## config.mk

```make
export PLATFORM = asap7
export DESIGN_NAME = alu_issue
export DESIGN_NICKNAME = d
export VERILOG_FILES = /design/src/rtl/alu_issue_pkg.sv /design/src/rtl/alu_issue_decode.sv /design/src/rtl/alu_issue.sv
export SDC_FILE = /design/constraint.sdc
export NUM_CORES = 1
export LEC_CHECK = 0
export ABC_AREA = 0
export BUFFER_PORTS_ARGS = -buffer_cell BUFx2_ASAP7_75t_R
export CAP_MARGIN = 20
export CORE_MARGIN = 1
export CORE_UTILIZATION = 49
export CORNER = BC
export CTS_CLUSTER_SIZE = 8
export DETAILED_ROUTE_END_ITERATION = 7
export GPL_ROUTABILITY_DRIVEN = 1
export PLACE_DENSITY = 0.81
export SETUP_SLACK_MARGIN = 50.0
export SLEW_MARGIN = 5
export SYNTH_ARGS = -nofsm -noshare
export SYNTH_HDL_FRONTEND = slang
export SYNTH_HIERARCHICAL = 1
export SYNTH_MINIMUM_KEEP_SIZE = 0
export SYNTH_SLANG_ARGS = --single-unit
```

## constraint.sdc

```tcl
# times in ps, capacitances in fF
create_clock -name i_clk -period 310 [get_ports i_clk]
set_clock_uncertainty 10 [all_clocks]
set_input_delay 62 -clock i_clk [delete_from_list [all_inputs] [get_ports i_clk]]
set_output_delay 62 -clock i_clk [all_outputs]
set_load 0.5 [all_outputs]
```

## src/rtl/alu_issue_pkg.sv

```systemverilog
// alu_issue_pkg: shared definitions for the ALU issue stage.
//   - RV32I major opcode constants
//   - ALU operation select codes (funct3-aligned, matching the team ALU)
//   - issue_t: decoded payload handed from alu_issue_decode to alu_issue
package alu_issue_pkg;

  localparam logic [6:0] OP     = 7'b0110011;
  localparam logic [6:0] OP_IMM = 7'b0010011;
  localparam logic [6:0] LOAD   = 7'b0000011;
  localparam logic [6:0] STORE  = 7'b0100011;
  localparam logic [6:0] BRANCH = 7'b1100011;
  localparam logic [6:0] LUI    = 7'b0110111;
  localparam logic [6:0] AUIPC  = 7'b0010111;
  localparam logic [6:0] JAL    = 7'b1101111;
  localparam logic [6:0] JALR   = 7'b1100111;

  localparam logic [2:0] ALU_ADD  = 3'b000;
  localparam logic [2:0] ALU_SLL  = 3'b001;
  localparam logic [2:0] ALU_SLT  = 3'b010;
  localparam logic [2:0] ALU_SLTU = 3'b011;
  localparam logic [2:0] ALU_XOR  = 3'b100;
  localparam logic [2:0] ALU_SR   = 3'b101;
  localparam logic [2:0] ALU_OR   = 3'b110;
  localparam logic [2:0] ALU_AND  = 3'b111;

  localparam logic [6:0] F7_BASE = 7'b0000000;
  localparam logic [6:0] F7_ALT  = 7'b0100000;

  typedef struct packed {
    logic [2:0]  opsel;
    logic        sub;
    logic        uns;
    logic        arith;
    logic        branch;
    logic        illegal;
    logic [31:0] op1;
    logic [31:0] op2;
  } issue_t;

  function automatic logic [31:0] sext12(input logic [11:0] imm);
    return {{20{imm[11]}}, imm};
  endfunction

endpackage

```

## src/rtl/alu_issue_decode.sv

```systemverilog
// alu_issue_decode: combinational RV32I decode into an ALU issue payload.
//   inst, pc, rs1_data, rs2_data : instruction word, its address, operands
//   payload                      : ALU controls/operands plus branch/illegal
module alu_issue_decode
  import alu_issue_pkg::*;
(
  input  logic [31:0] inst,
  input  logic [31:0] pc,
  input  logic [31:0] rs1_data,
  input  logic [31:0] rs2_data,
  output issue_t      payload
);

  logic [6:0] opcode;
  logic [2:0] funct3;
  logic [6:0] funct7;
  logic       unused_rs1_idx;
  issue_t     dec;
  logic       bad;

  assign opcode = inst[6:0];
  assign funct3 = inst[14:12];
  assign funct7 = inst[31:25];
  // Register indices are resolved upstream; only the data is consumed here.
  assign unused_rs1_idx = ^inst[19:15];

  always_comb begin
    dec = '0;
    bad = 1'b0;
    case (opcode)
      OP: begin
        dec.opsel = funct3;
        dec.op1   = rs1_data;
        dec.op2   = rs2_data;
        dec.sub   = (funct3 == ALU_ADD) && funct7[5];
        dec.arith = (funct3 == ALU_SR) && funct7[5];
        dec.uns   = (funct3 == ALU_SLTU);
        bad = !((funct7 == F7_BASE) ||
                ((funct7 == F7_ALT) && ((funct3 == ALU_ADD) || (funct3 == ALU_SR))));
      end
      OP_IMM: begin
        dec.opsel = funct3;
        dec.op1   = rs1_data;
        dec.uns   = (funct3 == ALU_SLTU);
        if ((funct3 == ALU_SLL) || (funct3 == ALU_SR)) begin
          // Shift immediates carry only the shamt; imm[11:5] is a function field.
          dec.op2   = {27'b0, inst[24:20]};
          dec.arith = (funct3 == ALU_SR) && funct7[5];
          bad = !((funct7 == F7_BASE) || ((funct7 == F7_ALT) && (funct3 == ALU_SR)));
        end else begin
          dec.op2 = sext12(inst[31:20]);
        end
      end
      LOAD: begin
        dec.op1 = rs1_data;
        dec.op2 = sext12(inst[31:20]);
      end
      STORE: begin
        dec.op1 = rs1_data;
        dec.op2 = sext12({inst[31:25], inst[11:7]});
      end
      LUI: begin
        dec.op2 = {inst[31:12], 12'b0};
      end
      AUIPC: begin
        dec.op1 = pc;
        dec.op2 = {inst[31:12], 12'b0};
      end
      JAL, JALR: begin
        dec.op1 = pc;
        dec.op2 = 32'd4;
      end
      BRANCH: begin
        dec.op1    = rs1_data;
        dec.op2    = rs2_data;
        dec.sub    = 1'b1;
        dec.branch = 1'b1;
        dec.uns    = (funct3[2:1] == 2'b11);
        bad = (funct3 == 3'b010) || (funct3 == 3'b011);
      end
      default: bad = 1'b1;
    endcase
    if (bad) begin
      dec         = '0;
      dec.illegal = 1'b1;
    end
  end

  assign payload = dec;

endmodule

```

## src/rtl/alu_issue.sv

```systemverilog
// alu_issue: accepts RV32I instructions with operands, decodes them and
// issues ALU requests over a valid/ready handshake, counting transfers.
//   i_clk, i_rst_n                    : clock, async active-low reset
//   i_valid/o_ready, i_inst, i_pc,
//   i_rs1_data, i_rs2_data            : upstream instruction handshake
//   o_valid/i_ready, o_opsel, o_sub,
//   o_unsigned, o_arith, o_op1, o_op2,
//   o_branch, o_illegal               : downstream ALU request
//   o_issue_cnt                       : completed output transfers (wraps)
// Build option: define ALU_ISSUE_SKID_EN for a two-entry skid buffer with
// a registered o_ready; otherwise a single register with combinational
// o_ready.
module alu_issue
  import alu_issue_pkg::*;
(
  input  logic        i_clk,
  input  logic        i_rst_n,
  input  logic        i_valid,
  output logic        o_ready,
  input  logic [31:0] i_inst,
  input  logic [31:0] i_pc,
  input  logic [31:0] i_rs1_data,
  input  logic [31:0] i_rs2_data,
  output logic        o_valid,
  input  logic        i_ready,
  output logic [2:0]  o_opsel,
  output logic        o_sub,
  output logic        o_unsigned,
  output logic        o_arith,
  output logic [31:0] o_op1,
  output logic [31:0] o_op2,
  output logic        o_branch,
  output logic        o_illegal,
  output logic [15:0] o_issue_cnt
);

  issue_t      dec_payload;
  issue_t      out_q;
  logic        out_valid_q;
  logic [15:0] cnt_q;
  logic        in_fire;
  logic        out_fire;

  alu_issue_decode u_decode (
    .inst     (i_inst),
    .pc       (i_pc),
    .rs1_data (i_rs1_data),
    .rs2_data (i_rs2_data),
    .payload  (dec_payload)
  );

  assign in_fire  = i_valid && o_ready;
  assign out_fire = out_valid_q && i_ready;

`ifdef ALU_ISSUE_SKID_EN
  issue_t skid_q;
  logic   skid_valid_q;
  logic   ready_q;

  // A word accepted while the output stalls parks in skid_q; o_ready then
  // drops until the output drains, so i_ready never reaches o_ready.
  always_ff @(posedge i_clk or negedge i_rst_n) begin
    if (!i_rst_n) begin
      out_q        <= '0;
      out_valid_q  <= 1'b0;
      skid_q       <= '0;
      skid_valid_q <= 1'b0;
      ready_q      <= 1'b0;
    end else if (skid_valid_q) begin
      if (i_ready) begin
        out_q        <= skid_q;
        skid_valid_q <= 1'b0;
        ready_q      <= 1'b1;
      end
    end else begin
      ready_q <= 1'b1;
      if (in_fire) begin
        if (out_valid_q && !i_ready) begin
          skid_q       <= dec_payload;
          skid_valid_q <= 1'b1;
          ready_q      <= 1'b0;
        end else begin
          out_q       <= dec_payload;
          out_valid_q <= 1'b1;
        end
      end else if (i_ready) begin
        out_valid_q <= 1'b0;
      end
    end
  end

  assign o_ready = ready_q;
`else
  always_ff @(posedge i_clk or negedge i_rst_n) begin
    if (!i_rst_n) begin
      out_q       <= '0;
      out_valid_q <= 1'b0;
    end else if (in_fire) begin
      out_q       <= dec_payload;
      out_valid_q <= 1'b1;
    end else if (i_ready) begin
      out_valid_q <= 1'b0;
    end
  end

  assign o_ready = !out_valid_q || i_ready;
`endif

  always_ff @(posedge i_clk or negedge i_rst_n) begin
    if (!i_rst_n) begin
      cnt_q <= '0;
    end else if (out_fire) begin
      cnt_q <= cnt_q + 16'd1;
    end
  end

  assign o_valid     = out_valid_q;
  assign o_opsel     = out_q.opsel;
  assign o_sub       = out_q.sub;
  assign o_unsigned  = out_q.uns;
  assign o_arith     = out_q.arith;
  assign o_op1       = out_q.op1;
  assign o_op2       = out_q.op2;
  assign o_branch    = out_q.branch;
  assign o_illegal   = out_q.illegal;
  assign o_issue_cnt = cnt_q;

endmodule

```

# Word-level counts from Yosys, hierarchy flattened
# Index checks and enable logic that the tools add are counted.
dict set report classes {
  n_eq_ne 15
  n_lt_le_gt_ge 0
  n_bitwise 0
  n_div 0
  mux 14
  n_mul 0
  addsub 1
  shift 0
  n_reduce_logical 25
}
# operator n
set ops {}
lappend ops {{case mux 32 bit (6 select lines)} 1}
lappend ops {{two-way mux 72 bit} 1}
lappend ops {{case mux 32 bit (2 select lines)} 1}
lappend ops {{two-way mux 32 bit} 1}
lappend ops {{equality test 7 x 6 -> 1 bit (second input constant)} 4}
lappend ops {{equality test 7 bit (second input constant)} 3}
lappend ops {{adder 16 x 1 -> 16 bit (second input constant)} 1}
lappend ops {{equality test 7 x 5 -> 1 bit (second input constant)} 2}
lappend ops {{OR reduction 2 bit} 4}
lappend ops {{equality test 7 x 2 -> 1 bit (second input constant)} 1}
lappend ops {{zero test 7 bit} 1}
lappend ops {{equality test 3 x 2 -> 1 bit (second input constant)} 2}
lappend ops {{logical AND 1 bit} 6}
lappend ops {{logical OR 1 bit} 6}
lappend ops {{case mux 1 bit (2 select lines)} 3}
lappend ops {{OR reduction 6 bit} 1}
lappend ops {{two-way mux 1 bit} 5}
lappend ops {{OR reduction 5 bit} 1}
lappend ops {{case mux 1 bit (4 select lines)} 1}
lappend ops {{equality test 3 x 1 -> 1 bit (second input constant)} 1}
lappend ops {{equality test 3 bit (second input constant)} 1}
lappend ops {{zero test 1 bit} 3}
lappend ops {{zero test 3 bit} 1}
lappend ops {{two-way mux 3 bit} 1}
lappend ops {{3 further kinds} 3}
dict set report totals {
  romBits 0
  wordCells 65
  n_memories 0
  mem_bits_rw 0
  out_inout_bits 90
  latch_bits 0
  register_bits 89
}

# Logic depth before layout (Yosys ltp)
# Gate-level depths: netlist (run 1).
dict set report logic_depth {
  depth_word 7
  ltp_mapped 9
  mapped_depth_nobuf 6
}

# By module
# The synthesis (run 1) kept the hierarchy.
# mod cells_per_inst instances area_per_inst_um2
set by_module_without_submodules {}
lappend by_module_without_submodules {alu_issue 383 1 56.658}
lappend by_module_without_submodules {alu_issue_decode 201 1 20.645}

# Least setup slack after synthesis (run 1)
# No wires, ideal clock.
dict set report synth_timing {
  path_type {input to register}
  startpoint {in i_inst[3]}
  endpoint {reg out_q (netlist bit o_illegal)}
  slack_ps 54.3
  required_ps 285.2
  arrival_time_ps 231.0
  n_path_buf 3
  setup_ps 14.8
  cell_stages 9
  cell_sequence {INVx1 > AND4x1 > BUFx3 > AND5x1 > AOI221x1 > BUFx2 > INVx1 > BUFx2 > AO21x1}
}
# element line
set synth_rtl {}
lappend synth_rtl {{start: declaration} alu_issue.sv:20} ;# input logic [31:0] i_inst,
lappend synth_rtl {{end signal: assignment} alu_issue.sv:99} ;# out_q <= dec_payload;
lappend synth_rtl {{end: declaration} alu_issue.sv:38} ;# issue_t out_q;

==> flow_results.org, run 1 <==
** Floorplanning
- Row cnt :: 46
- The die is 14.6 um wide.
- For this configuration, the core starts out at a cell density of 49.7%.
- Die footprint :: 212 sq um
- The die is 14.6 um tall.
- Core Area :: 156 sq um
- 222 I/O pins were placed.

** Worst setup path
- Maximum fanout count along the critical path :: 36
- Reg-to-reg critical path startpoint :: o_issue_cnt[2]
- Following the worst setup path forward leads to its endpoint at o_op1[18].
- CP max stage cell :: AND4x1
- Measured in cells, the most critical reg-to-reg path has a length of 4.
- Timing startpoint of the critical path :: i_inst[6]
- Path type of the worst setup path :: in2reg
- Walking the worst path, the cells encountered are BUFx2, INVx1, AND4x1, NOR2x1, AOI221x1, BUFx3, AND2x2, AO21x1.
- Critical R2R Capture :: o_issue_cnt[15]
- WP data required :: 334 ps
- CP arrival :: 253 ps
- Worst path max stage delay :: 43 ps
- Critical Path Start Type :: input pin
- For flop-to-flop paths, the worst setup slack is 93 ps.
- The worst setup path is captured at a flop.

** STA
- Setup violations remaining at the end of the flow were counted as 0.
- Final Hold Fails :: 0
- Setup repair after global routing missed its margin :: false
- Setup total negative slack on the finished layout was measured at 0 ps.
- The max-slew violation count is 0.
- Max Freq :: 4380 MHz
- Crit path time final :: 228 ps
- Final Cycle Share :: 73.7%
- For the pin with the worst max-slew slack, the measured transition is 95.6 ps.
- In the post-route analysis, the smallest setup slack over all paths is 81.6 ps.
- The worst pin sits at a relative slew slack of 70.1%.

** Synthesis
- Largest cells by area after synthesis :: DFFASRHQNx1 (44%), AO22x1 (9.8%), AO21x1 (8.7%)
- Area share of the largest cell type after synthesis :: 43.6%
- In this run the cell area of the synthesized design comes to 77.3 sq um.
- Commonest cells in the netlist :: INVx1 (100), DFFASRHQNx1 (89), AO21x1 (77)
- After synthesis, flip-flops and latches occupy 43.6% of the total area.
- Ys async rst share :: 100%
- After synthesis, the netlist uses 29 different library cells.
- In this run the mean area of a mapped cell was 0.132 sq um.
- In the post-synthesis netlist, the cell with the most instances is INVx1.
- Number of instances in the synthesized netlist :: 584
- Flops & latches, synth :: 89
- During synthesis, Yosys emitted a total of 33 warnings.
- Post-synthesis cell type with the largest combined area :: DFFASRHQNx1
- In the synthesized netlist the dominant register cell turns out to be DFFASRHQNx1.

** Clock tree
- After clock tree synthesis, the clock-pin slew on the worst setup and hold paths is 21 ps.
- Clock tree synthesis selected as its root buffer the cell BUFx4.
- Count of H-tree levels built during CTS :: 3
- The number of hold buffers added after CTS was 0.
- The clock passes through at most 2 buffers.
- TritonCTS built the clock tree.
- Clock tree synthesis inserted a total of 9 buffers.
- Post-CTS repair timing setup buffer count :: 0
- Clk sink count :: 89
- Post-CTS repair changed the size of 0 cells.
- The later pin in the worst-skew pair is clocked with a latency of 50 ps.

** Pwr
- Summed over all cells, the static leakage comes to 51.6 nW.
- IR Drop Worst-Case VDD :: 2860 uV
- Power per unit of standard cell area :: 8350 nW/um^2
- Summing internal, switching and leakage power gives 834 uW.

** Route
- The final layout contains routed wiring with a total length of 1.82 mm.
- Avg WL per Cell :: 1.87 um
- In this run the remaining antenna-violating nets after routing total 0.
- Dividing the detail-routed via count by the number of cells gives 6.39.
- The first TritonRoute pass finished after 4 iterations.
- Number of remaining DRC errors :: 0
- Number of vias in the routed layout :: 6,222
- Drt initial violations :: 158

** Global routing
- First-pass GRT wire length :: 2.87 mm
- After global routing the overflow that remains totals 0.
- Global routing used 10.5% of the available tracks.
- Via count of the first global-routing pass :: 5,946
- Pin count of the biggest net entering global routing :: 41

** Cells and area
- Antenna cells :: 0
- The layout has 865 filler cells.
- Relative to the synthesized area, the layout overhead comes to 29.3%.
- Fraction of layout cells with a size suffix above 1 :: 39.6%
- For this run, the post-layout net count is 1,008.

** Worst hold path
- The min-delay analysis places its worst path in the category in2async.

** Placed design
- At the placement stage, the worst setup path has a slack of 37.0 ps.
- Summed over all nets, the half-perimeter wirelength after detailed placement is 1.41 mm.
- Port buffering added 221 buffers.
- At the end of routability-driven placement, the weighted congestion stood at 0.581.

** Outcome
- The run finished with clean final reports.

** Flow run
- Across the run, the number of max-cap violations was 0.
-- critical path, delay by kind of cell --
| family | cells | cell delay [ps] |
|---|---|---|
| AOI/OAI and AO/OA | 2 | 30 |
| buffers and inverters | 3 | 71 |
| and+or+nand+nor | 3 | 77 |
-- placed cells by master, fill, tap and decap left out, drive strengths merged --
cell type and instances:
AO222 4, AO31 1, AO22 58, AND2 54, XNOR2 13, NAND2 1, AND3 8, OAI21 3
AO21 77, OR3 8, OR4 6, NOR2 75, OR2 5, DFFASRHQN 89, BUF 244, TIEHI 89
OR5 4, INV 105, OA211 1, OA21 24, AO32 2, AND5 1, AOI21 1, AOI221 1
AND4 7
-- report_power, final --
part | total (mW) | switching, mW | internal [mW]
combinational | 0.232 | 0.114 | 0.117
clock | 0.270 | 0.160 | 0.110
sequential | 0.333 | 0.0266 | 0.306
total | 0.834 | 0.301 | 0.534
-- sequential cells by signal, summed over array words and instances, names as in the netlist --
name,count
o_op2,32
o_issue_cnt,16
o_sub,1
o_unsigned,1
o_branch,1
o_opsel,3
o_illegal,1
o_op1,32
o_valid,1
o_arith,1
-- layout make-up --
type	count	area [sq um]	share of cell area, %
Multi-Input combinational cell	354	36.1	36.1
Clock buffer	11	1.27	1.27
Tie cell	89	3.89	3.90
Tap cell	92	2.68	2.68
Sequential cell	89	33.7	33.8
Clock inverter	5	0.467	0.467
Timing Repair Buffer	233	17.4	17.4
Inverter	100	4.37	4.38
-- how the worst min path moves through the flow --
stage | startpoint | to
floorplan | o_issue_cnt[14] | o_issue_cnt[14]
global placement | o_issue_cnt[14] | o_issue_cnt[14]
detailed placement | o_issue_cnt[14] | o_issue_cnt[14]
CTS | i_rst_n | o_op1[28]
global route | i_valid | o_valid
finish | i_rst_n | o_op1[28]
-- routing by layer --
layer,track usage [%],vias up,wire [um]
M5,4.89,0,129
M1,-,2411,-
M7,0,-,0
M3,19.7,481,820
M4,4.56,132,244
M6,0,0,0
M2,22.9,3198,625
-- logic make-up after synthesis --
family	count (synthesis)	synth area share, %
xor+xnor	13	2.75
buf+inv	140	9.68
simple gates	169	19.6
compound gates	172	24.3
flops	89	43.6
other cells	1	0.0566
-- metrics by stage --
stage | utilization (%) | area [sq um] | cells | hold slack, ps
after floorplan | - | 81.2 | 672 | 33.0
after global placement | 63.1 | 98.2 | 957 | 34.3
after detailed placement | 63.1 | 98.2 | 957 | 36.2
after CTS | 64.2 | 99.9 | 973 | 12.0
after global routing | 64.2 | 99.9 | 973 | 9.48
final | 64.2 | 99.9 | 973 | 11.5
(Power assumes the default switching activity.)
==> run 2: changes to the inputs <==
Settings changed: ABC_AREA 0 to 1.
Clock period 310 ps to 190 ps, I/O delays scaled along.
==> run 2 against run 1 <==
Die area grew 26%. Area after synthesis grew 30%. Via count grew 35%. Synthesized cell count grew 28%. Critical endpoint is now o_op2[4]. Largest power group is now combinational cells.
==> flow_results.org, run 2 <==
** Route
- The antenna violation net count after detailed routing was 0 (unchanged).
- Number of remaining DRC errors :: 0 (unchanged)
- Average via count per standard cell :: 6.10 (-4.6%)
- Number of vias in the routed layout :: 8,397 (+35%)
- Drt initial violations :: 133 (-16%)
- Total Wirelength :: 2.75 mm (+51%)
- The first-pass iteration count of the detailed router is 4 (unchanged).
- Avg WL per Cell :: 2.00 um (+6.7%)

** STA
- Number of setup violations in the final report :: 0 (unchanged)
- The final hold violation count came to 0 (unchanged).
- Worst Tran Pin Value :: 72.0 ps (-23.6 ps)
- The final total negative setup slack was 0 ps (unchanged).
- Dividing the final minimum period by the clock period gives 99.5%.
- Max Freq :: 5290 MHz
- Headroom to the max-slew limit :: 77.5% (+7.4 points)
- The worst setup margin was 0.953 ps (-80.7 ps).
- Crit path time final :: 189 ps
- Final Max Slew Viols :: 0 (unchanged)
- Setup repair after global routing missed its margin :: true

** Synthesis
- Flops & latches, synth :: 89 (unchanged)
- The post-synthesis instance area is 100 sq um (+30%).
- Count of warnings emitted by yosys :: 33 (unchanged)
- The number of library cell types mapped by synthesis came to 31 (+6.9%).
- Area share of the largest cell type after synthesis :: 33.6% (-10 points)
- Proportion of synthesized chip area in sequential cells :: 33.6% (-10 points)
- Ys async rst share :: 100% (unchanged)
- The gate count of the mapped netlist came to 746 (+28%).
- Sorting the synthesized cells by area gives the leading types as DFFASRHQNx1 (34%), NOR2x2 (10%), NOR2x1 (9.2%).
- Cell with the most instances after synthesis :: INVx1
- Average footprint of a synthesized cell :: 0.135 sq um (+1.7%)
- Post-synthesis cell type with the largest combined area :: DFFASRHQNx1
- The commonest cells after synthesis are INVx1 (122), NOR2x1 (106), DFFASRHQNx1 (89).
- Synth Flop Type :: DFFASRHQNx1

** Pwr
- The cell leakage power came to 107 nW (+110%).
- The maximum vdd ir drop was 7330 uV (+160%).
- The clock network fraction of design power is 27.1% (-5.2 points).
- The power share of the combinational group came to 42.3% (+14 points).
- Net switching share of the total power :: 38.9% (+2.8 points)
- The power per unit of standard cell area is 10,800 nW/um^2 (+29%).
- The power dissipated by switching net loads came to 637 uW (+110%).
- Sum of internal, switching and leakage power :: 1.64 mW (+97%)
- The internal portion of total power came to 1.00 mW (+88%).
- The sequential power share was 30.7% (-9.2 points).

** Worst setup path
- The largest incremental delay on the critical path is 53 ps (+10 ps).
- Largest delay share family, worst path :: buffers and inverters
- Timing startpoint of the critical path :: o_valid
- Cell Chain, Critical Path :: INVx4, NAND2x2, BUFx3, AND2x6, BUFx6f, BUFx16f, NOR2x2, AO21x2
- Element type at the critical path end :: flop
- CP max stage cell :: DFFASRHQNx1
- CP bufs+invs :: 4 (+1)
- The worst path arrival time was 215 ps (-37 ps).
- The worst register-to-register path begins at o_valid.
- Path type of the worst setup path :: reg2reg
- WP data required :: 216 ps (-118 ps)
- Critical Path Start Type :: flop
- The largest driver fanout on the critical path is 8 (-78%).

** Clock tree
- Maximum clock insertion buffer count :: 2 (unchanged)
- The cell sitting at the root of the clock tree is a BUFx4.
- The CTS clock-pin slew for the worst setup and hold paths was 21 ps (about the same).
- The number of clock buffers inserted by TritonCTS came to 9 (unchanged).
- Clk sink count :: 89 (unchanged)
- The source-to-sink clock delay at the later pin of the worst-skew pair came to 49 ps (about the same).
- The total number of H-tree levels is 3 (unchanged).
- TritonCTS clock tree :: done

** Global routing
- First-pass GRT wire length :: 4.13 mm (+44%)
- Via count of the first global-routing pass :: 8,179 (+38%)
- The largest net degree at the start of global routing is 45 (+9.8%).
- Overall routing resource usage :: 12.3% (+1.7 points)
- Remaining global-route overflow :: 0 (unchanged)

** Floorplanning
- Die footprint :: 266 sq um (+26%)
- The initial standard-cell utilization of the core was 50.2% (+0.47 points).
- The floorplan die height was 16.3 um (+12%).
- The area inside the core boundary is 200 sq um (+29%).
- The number of standard-cell rows in the floorplan came to 52 (+13%).
- Width of the die :: 16.3 um (+12%)
- Number of primary I/O pins :: 222 (unchanged)

** Placed design
- Setup Slack @ Placement :: -46.4 ps (-83.4 ps)
- The count of buffers from port buffering came to 221 (unchanged).
- Final weighted congestion in routability-driven placement :: 0.550 (-5.3%)
- The half-perimeter wire length of the detailed placement result is 1.77 mm (+25%).
- Total placed instance area :: 125 sq um (+28%)

** Worst hold path
- Hold Path Class :: in2reg
- The startpoint identified for the worst hold timing path is i_rs2_data[0].

** Cells and area
- Design Area, Final :: 152 sq um (+52%)
- In the layout the commonest cells are BUFx3 (272), BUFx2 (129), NOR2x2 (116).
- Antenna cells :: 0 (unchanged)
- Fraction of layout cells with a size suffix above 1 :: 59.5% (+20 points)
- Fin util :: 75.9% (+12 points)
- Number of inserted filler cells in the final layout :: 850 (-1.7%)
- The number of nets at the end of the flow came to 1,400 (+39%).
- Leading cell type in the layout, fill and taps excluded :: BUFx3
- From synthesis to final layout, the design area changed by 51.4%.

** Flow run
- Max-Cap Viols :: 0 (unchanged)

** Outcome
- The run finished with clean final reports.
## run 2: changes by cell type in the layout (fill, tap and decap cells not counted), sizes merged, moves of 13 or more
cell	previous run	this run
NAND2	1	49
INV	105	134
NOR2	75	178
XNOR2	13	0
XOR2	0	13
BUF	244	480
AND2	54	15
AOI21	1	65
AO22	58	0
OAI21	3	22
## run 2: metal layers
layer | part of all wire [%] | global-route usage (%) | wire (um) | vias up
M7 | 0 | 0 | 0 | -
M5 | 5.9 | 4.54 | 161 | 0
M3 | 51 | 26.3 | 1400 | 580
M2 | 32 | 25.0 | 878 | 4421
M1 | - | - | - | 3250
M6 | 0 | 0 | 0 | 0
M4 | 11 | 3.82 | 305 | 146
## run 2: area by class of cell
class,count,area [sq um],share of cell area [%]
clock buffer,11,1.22,0.806
tie,89,3.89,2.56
clock inverter,5,0.467,0.307
timing repair buffer,469,46.3,30.5
sequential,89,33.7,22.2
multi-input combinational,481,57.1,37.6
inverter,129,6.12,4.03
tap,104,3.03,2.00
## run 2: worst paths after layout
path                                   to  slack, ps  depth (start not counted)
max                              o_op2[4]          1                          8
min                              o_op2[0]          6                          4
max reg2reg                      o_op2[4]          1                          8
min reg2reg                     o_op1[15]         48                          2
max in group asynchronous  o_issue_cnt[9]        137                          3
min in group asynchronous         o_arith          9                          3
## run 2: repair_timing
action,CTS,global route
pin swaps,61,29
hold endpoints to repair,13,0
gates cloned,23,0
resized for setup,207,28
setup buffers,106,41
endpoints found under the setup margin,177,178
hold buffers,4,0
## run 2: kinds of logic after synthesis
| group | after synthesis | share of synthesized area, % |
|---|---|---|
| AO/OA/AOI/OAI | 200 | 21.8 |
| XOR/XNOR | 13 | 2.08 |
| buffers and inverters | 177 | 13.1 |
| flip-flops | 89 | 33.6 |
| other | 1 | 0.0436 |
| AND/OR/NAND/NOR | 266 | 29.4 |
## run 2: worst min-delay path: cells and delay by family
family,cells,cell delay (ps)
AO/OA/AOI/OAI,2,23
AND/OR/NAND/NOR,1,6
buffers and inverters,1,11
## run 2: power by group through the flow
stage | Sequential, mW | Combinational [mW] | Clock [mW]
finish | 0.503 | 0.693 | 0.444
global placement | 0.522 | 0.460 | 0
floorplan | 0.519 | 0.323 | 0
global route | 0.505 | 0.716 | 0.465
detailed placement | 0.522 | 0.463 | 0
CTS | 0.506 | 0.626 | 0.443
## run 2: per-stage QoR
stage	cells	hold WS, ps
floorplan	834	11.1
global placement	1187	33.4
detailed placement	1187	33.5
CTS	1336	3.81
global route	1377	4.20
finish	1377	6.10
==> run 3: changes to the inputs <==
Settings changed: ABC_AREA 1 to default, CORE_UTILIZATION 49 to 45, PLACE_DENSITY 0.81 to 0.8, SYNTH_HIERARCHICAL 1 to default, SYNTH_MINIMUM_KEEP_SIZE 0 to default.
==> run 3 against run 2 <==
The run now ends with hold timing, setup timing unresolved. Sequential cell count stayed put. Combinational power rose by 24%. Cell area fell by 28%. Power grew 20%. Critical endpoint is now o_op2[26]. Largest cell class is now registers. Highest routed layer unchanged.
==> flow_results.org, run 3 <==
** Worst setup path
- Depth of the most critical reg-to-reg path :: 6 (-2)
- WP data required :: 214 ps (-2 ps)
- The worst register-to-register path begins at o_valid.
- Slack of the worst reg-to-reg path :: -18 ps (-18 ps)
- The worst path arrival time was 232 ps (+16 ps).
- The critical path is of the reg2reg type.
- The worst setup path is captured at a flop.
- In this run the critical register-to-register path is captured at o_op2[26].
- The largest driver fanout on the critical path is 8 (unchanged).
- Critical Path Start Type :: flop

** Clock tree
- Root buf cell :: BUFx4
- TritonCTS built the clock tree.
- Maximum clock insertion buffer count :: 2 (unchanged)
- The source-to-sink clock delay at the later pin of the worst-skew pair came to 48 ps (about the same).
- TritonCTS Buffers :: 9 (unchanged)
- The CTS clock-pin slew for the worst setup and hold paths came to 19 ps (-3 ps).
- The total number of H-tree levels is 3 (unchanged).
- Clk sink count :: 89 (unchanged)

** STA
- Final Max Slew Viols :: 0 (unchanged)
- The part of the cycle the worst path needs was 109% (+9.7 points).
- Final worst-path setup slack :: -17.5 ps (-18.5 ps)
- Setup repair after global routing could not meet its margin everywhere.
- Max Freq :: 4820 MHz (-8.9%)
- The slew of the pin with the lowest slew margin was 221 ps (+149 ps).
- Total negative slack :: -1051 ps (-1051 ps)
- Number of setup violations in the final report :: 80 (+80)
- The clock period minus final worst setup slack is 208 ps (+18.5 ps).
- Post-Route Hold Slack :: -3.89 ps (-9.99 ps)
- Headroom to the max-slew limit :: 31.1% (-46 points)
- Final Hold Fails :: 2 (+2)

** Global routing
- First-pass GRT wire length :: 3.18 mm (-23%)
- Remaining global-route overflow :: 0 (unchanged)
- The via count of the first global-routing pass is 6,407 (-22%).
- The overall track demand over capacity in global routing is 11.9% (-0.36 points).
- Pin count of the biggest net entering global routing :: 90 (+100%)

** Placed design
- The final weighted congestion of routability-driven global placement was 0.583 (+6.0%).
- Detail Placement HPWL :: 1.48 mm (-16%)
- The number of placed instances with taps included came to 883 (-26%).
- The count of buffers from port buffering came to 221 (unchanged).
- The post-placement setup slack came to -32.7 ps (+13.7 ps).

** Pwr
- The cell leakage power was 58.4 nW (-46%).
- The maximum vdd ir drop came to 5730 uV (-22%).
- The power per unit of standard cell area was 18,100 nW/um^2 (+68%).

** Synthesis
- Parity-gate share of the synthesized area counting xor and xnor cells :: 3.09% (+1.0 points)
- The average cell area after synthesis came to 0.151 sq um (+12%).
- Number of instances in the synthesized netlist :: 463 (-38%)
- The adder-cell share of the synthesized area came to 0% (unchanged).
- The simple-gate share of the synthesized area was 7.10% (-22 points).
- Largest cells by area after synthesis :: DFFASRHQNx1 (48%), OA211x2 (9.9%), AO221x1 (7.5%)
- Synth Flop Type :: DFFASRHQNx1
- The fraction of the mapped netlist area in compound gates is 31.5% (+9.7 points).
- Proportion of synthesized chip area in sequential cells :: 48.3% (+15 points)
- The number of library cell types mapped by synthesis came to 33 (+6.5%).
- The number of storage elements in the synthesis netlist was 89 (unchanged).
- Area share of the largest cell type after synthesis :: 48.3% (+15 points)
- Post-synth design cell area :: 69.8 sq um (-30%)
- Ys async rst share :: 100% (unchanged)
- Cell with the most instances after synthesis :: INVx1
- The largest total area in the synthesized netlist belongs to DFFASRHQNx1.
- Combinational family with the most area after synthesis :: compound AO/OA/AOI/OAI gates
- Commonest cells in the netlist :: INVx1 (96), DFFASRHQNx1 (89), OA211x2 (59)
- The warning count from the yosys run was 1 (-97%).

** Cells and area
- The end-of-flow core utilization is 72.1% (-3.8 points).
- The share of cells above drive strength 1 came to 55.1% (-4.4 points).
- The sequential cell area is 33.7 sq um (unchanged).
- Leading cell type in the layout, fill and taps excluded :: BUFx3
- The fill cell instance count of the final layout is 718 (-16%).
- Most frequent cells in the layout :: BUFx3 (194), BUFx2 (143), DFFASRHQNx1 (89), TIEHIx1 (89), INVx1 (82)
- Final standard cell count with taps included and fillers excluded :: 987 (-28%)
- The number of nets at the end of the flow was 1,024 (-27%).
- The number of antenna cells inserted came to 0 (unchanged).
- Relative to the synthesized area, the layout overhead comes to 56.0%.
- The footprint of the multi-input gates came to 30.0 sq um (-48%).

** Floorplanning
- Die outline height :: 14.5 um (-11%)
- Die footprint :: 209 sq um (-22%)
- The count of boundary I/O pins was 222 (unchanged).
- The number of standard-cell rows in the floorplan was 45 (-13%).
- Effective utilization at floorplan :: 46.2% (-3.9 points)
- Width of the die :: 14.5 um (-11%)
- The area inside the core boundary is 151 sq um (-25%).

** Outcome
- Result of the run :: finished, violations left
- The checks that failed: hold timing, setup timing.

** Route
- Router iterations before antenna repair :: 4 (unchanged)
- Post-DRT Antenna Nets :: 0 (unchanged)
- Total Wirelength :: 2.12 mm (-23%)
- The initial DRC count came to 174 (+31%).
- The via-per-instance ratio came to 6.96 (+14%).
- Number of vias in the routed layout :: 6,866 (-18%)
- Number of remaining DRC errors :: 0 (unchanged)
- Avg WL per Cell :: 2.15 um (+7.6%)

** Worst hold path
- Hold Path Class :: in2async

** Flow run
- Max-Cap Viols :: 0 (unchanged)
run 3: cell types whose count changed after synthesis, sizes merged, moves of 8 or more:
cell and change:
OA21 -30, BUF -12, NAND2 -47, XOR2 -11, AO221 +36, XNOR2 +11
AOI21 -65, AO22 +37, OAI21 -17, NAND3 -8, NOR2 -176, AO21 -45
INV -32, OA211 +59
run 3: worst max-delay path by stage:
stage                        from         endpoint  slack, ps  depth (start not counted)
after detailed placement  i_ready  o_issue_cnt[11]        -33                          6
after global placement    i_ready  o_issue_cnt[11]        -30                          6
after CTS                 o_valid          o_ready        -17                          4
final                     o_valid        o_op2[26]        -18                          6
after global routing      o_valid          o_ready        -21                          4
after floorplan           o_valid  o_issue_cnt[15]        -27                          6
run 3: metrics by stage:
step | power (mW) | cell area [sq um]
2_1_floorplan | 1.03 | 74.6
3_3_place_gp | 1.30 | 95.8
3_5_place_dp | 1.31 | 95.8
4_1_cts | 1.91 | 106
5_1_grt | 2.04 | 109
6_report | 1.97 | 109
run 3: kinds of logic after synthesis:
group	count (synthesis)
flip-flops	89
buffers and inverters	133
XOR/XNOR	13
other	1
AND/OR/NAND/NOR	48
AO/OA/AOI/OAI	179
run 3: layout make-up:
class                      count  share of cell area (%)
clock buffer                  15                    1.49
clock inverter                 1                  0.0937
inverter                      97                    4.12
multi-input combinational    241                    27.5
sequential                    89                    31.0
tap                           90                    2.41
tie                           89                    3.58
timing repair buffer         365                    29.8
run 3: report_power, final:
| part | total [mW] | leakage [nW] | switching (mW) | internal [mW] |
|---|---|---|---|---|
| logic | 0.862 | 47.3 | 0.325 | 0.537 |
| registers | 0.677 | 9.79 | 0.0414 | 0.635 |
| clock network | 0.436 | 1.32 | 0.233 | 0.203 |
| total | 1.97 | 58.4 | 0.599 | 1.38 |
run 3: critical path: stages, from the launching register on:
cell and delay, ps:
DFFASRHQNx1 46, BUFx3 18, OR2x6 21, NAND2x2 16, AO31x2 39, BUFx6f 20, OA211x2 20
run 3: repair_timing:
item                                    4_1_cts  5_1_grt
endpoints found under the setup margin      177      178
hold buffers                                  1        6
resized for setup                           134       16
hold endpoints to repair                      1       11
cloned                                       10        2
pin swaps                                    26       16
setup buffers                                46       23
run 3: layer usage:
metal  vias up  track usage, %  wire (um)
M1        2439               -          -
M2        3611            25.3        659
M3         654            23.1       1010
M4         162            3.53        270
M5           0            6.84        182
M6           0               0          0
M7           -               0          0
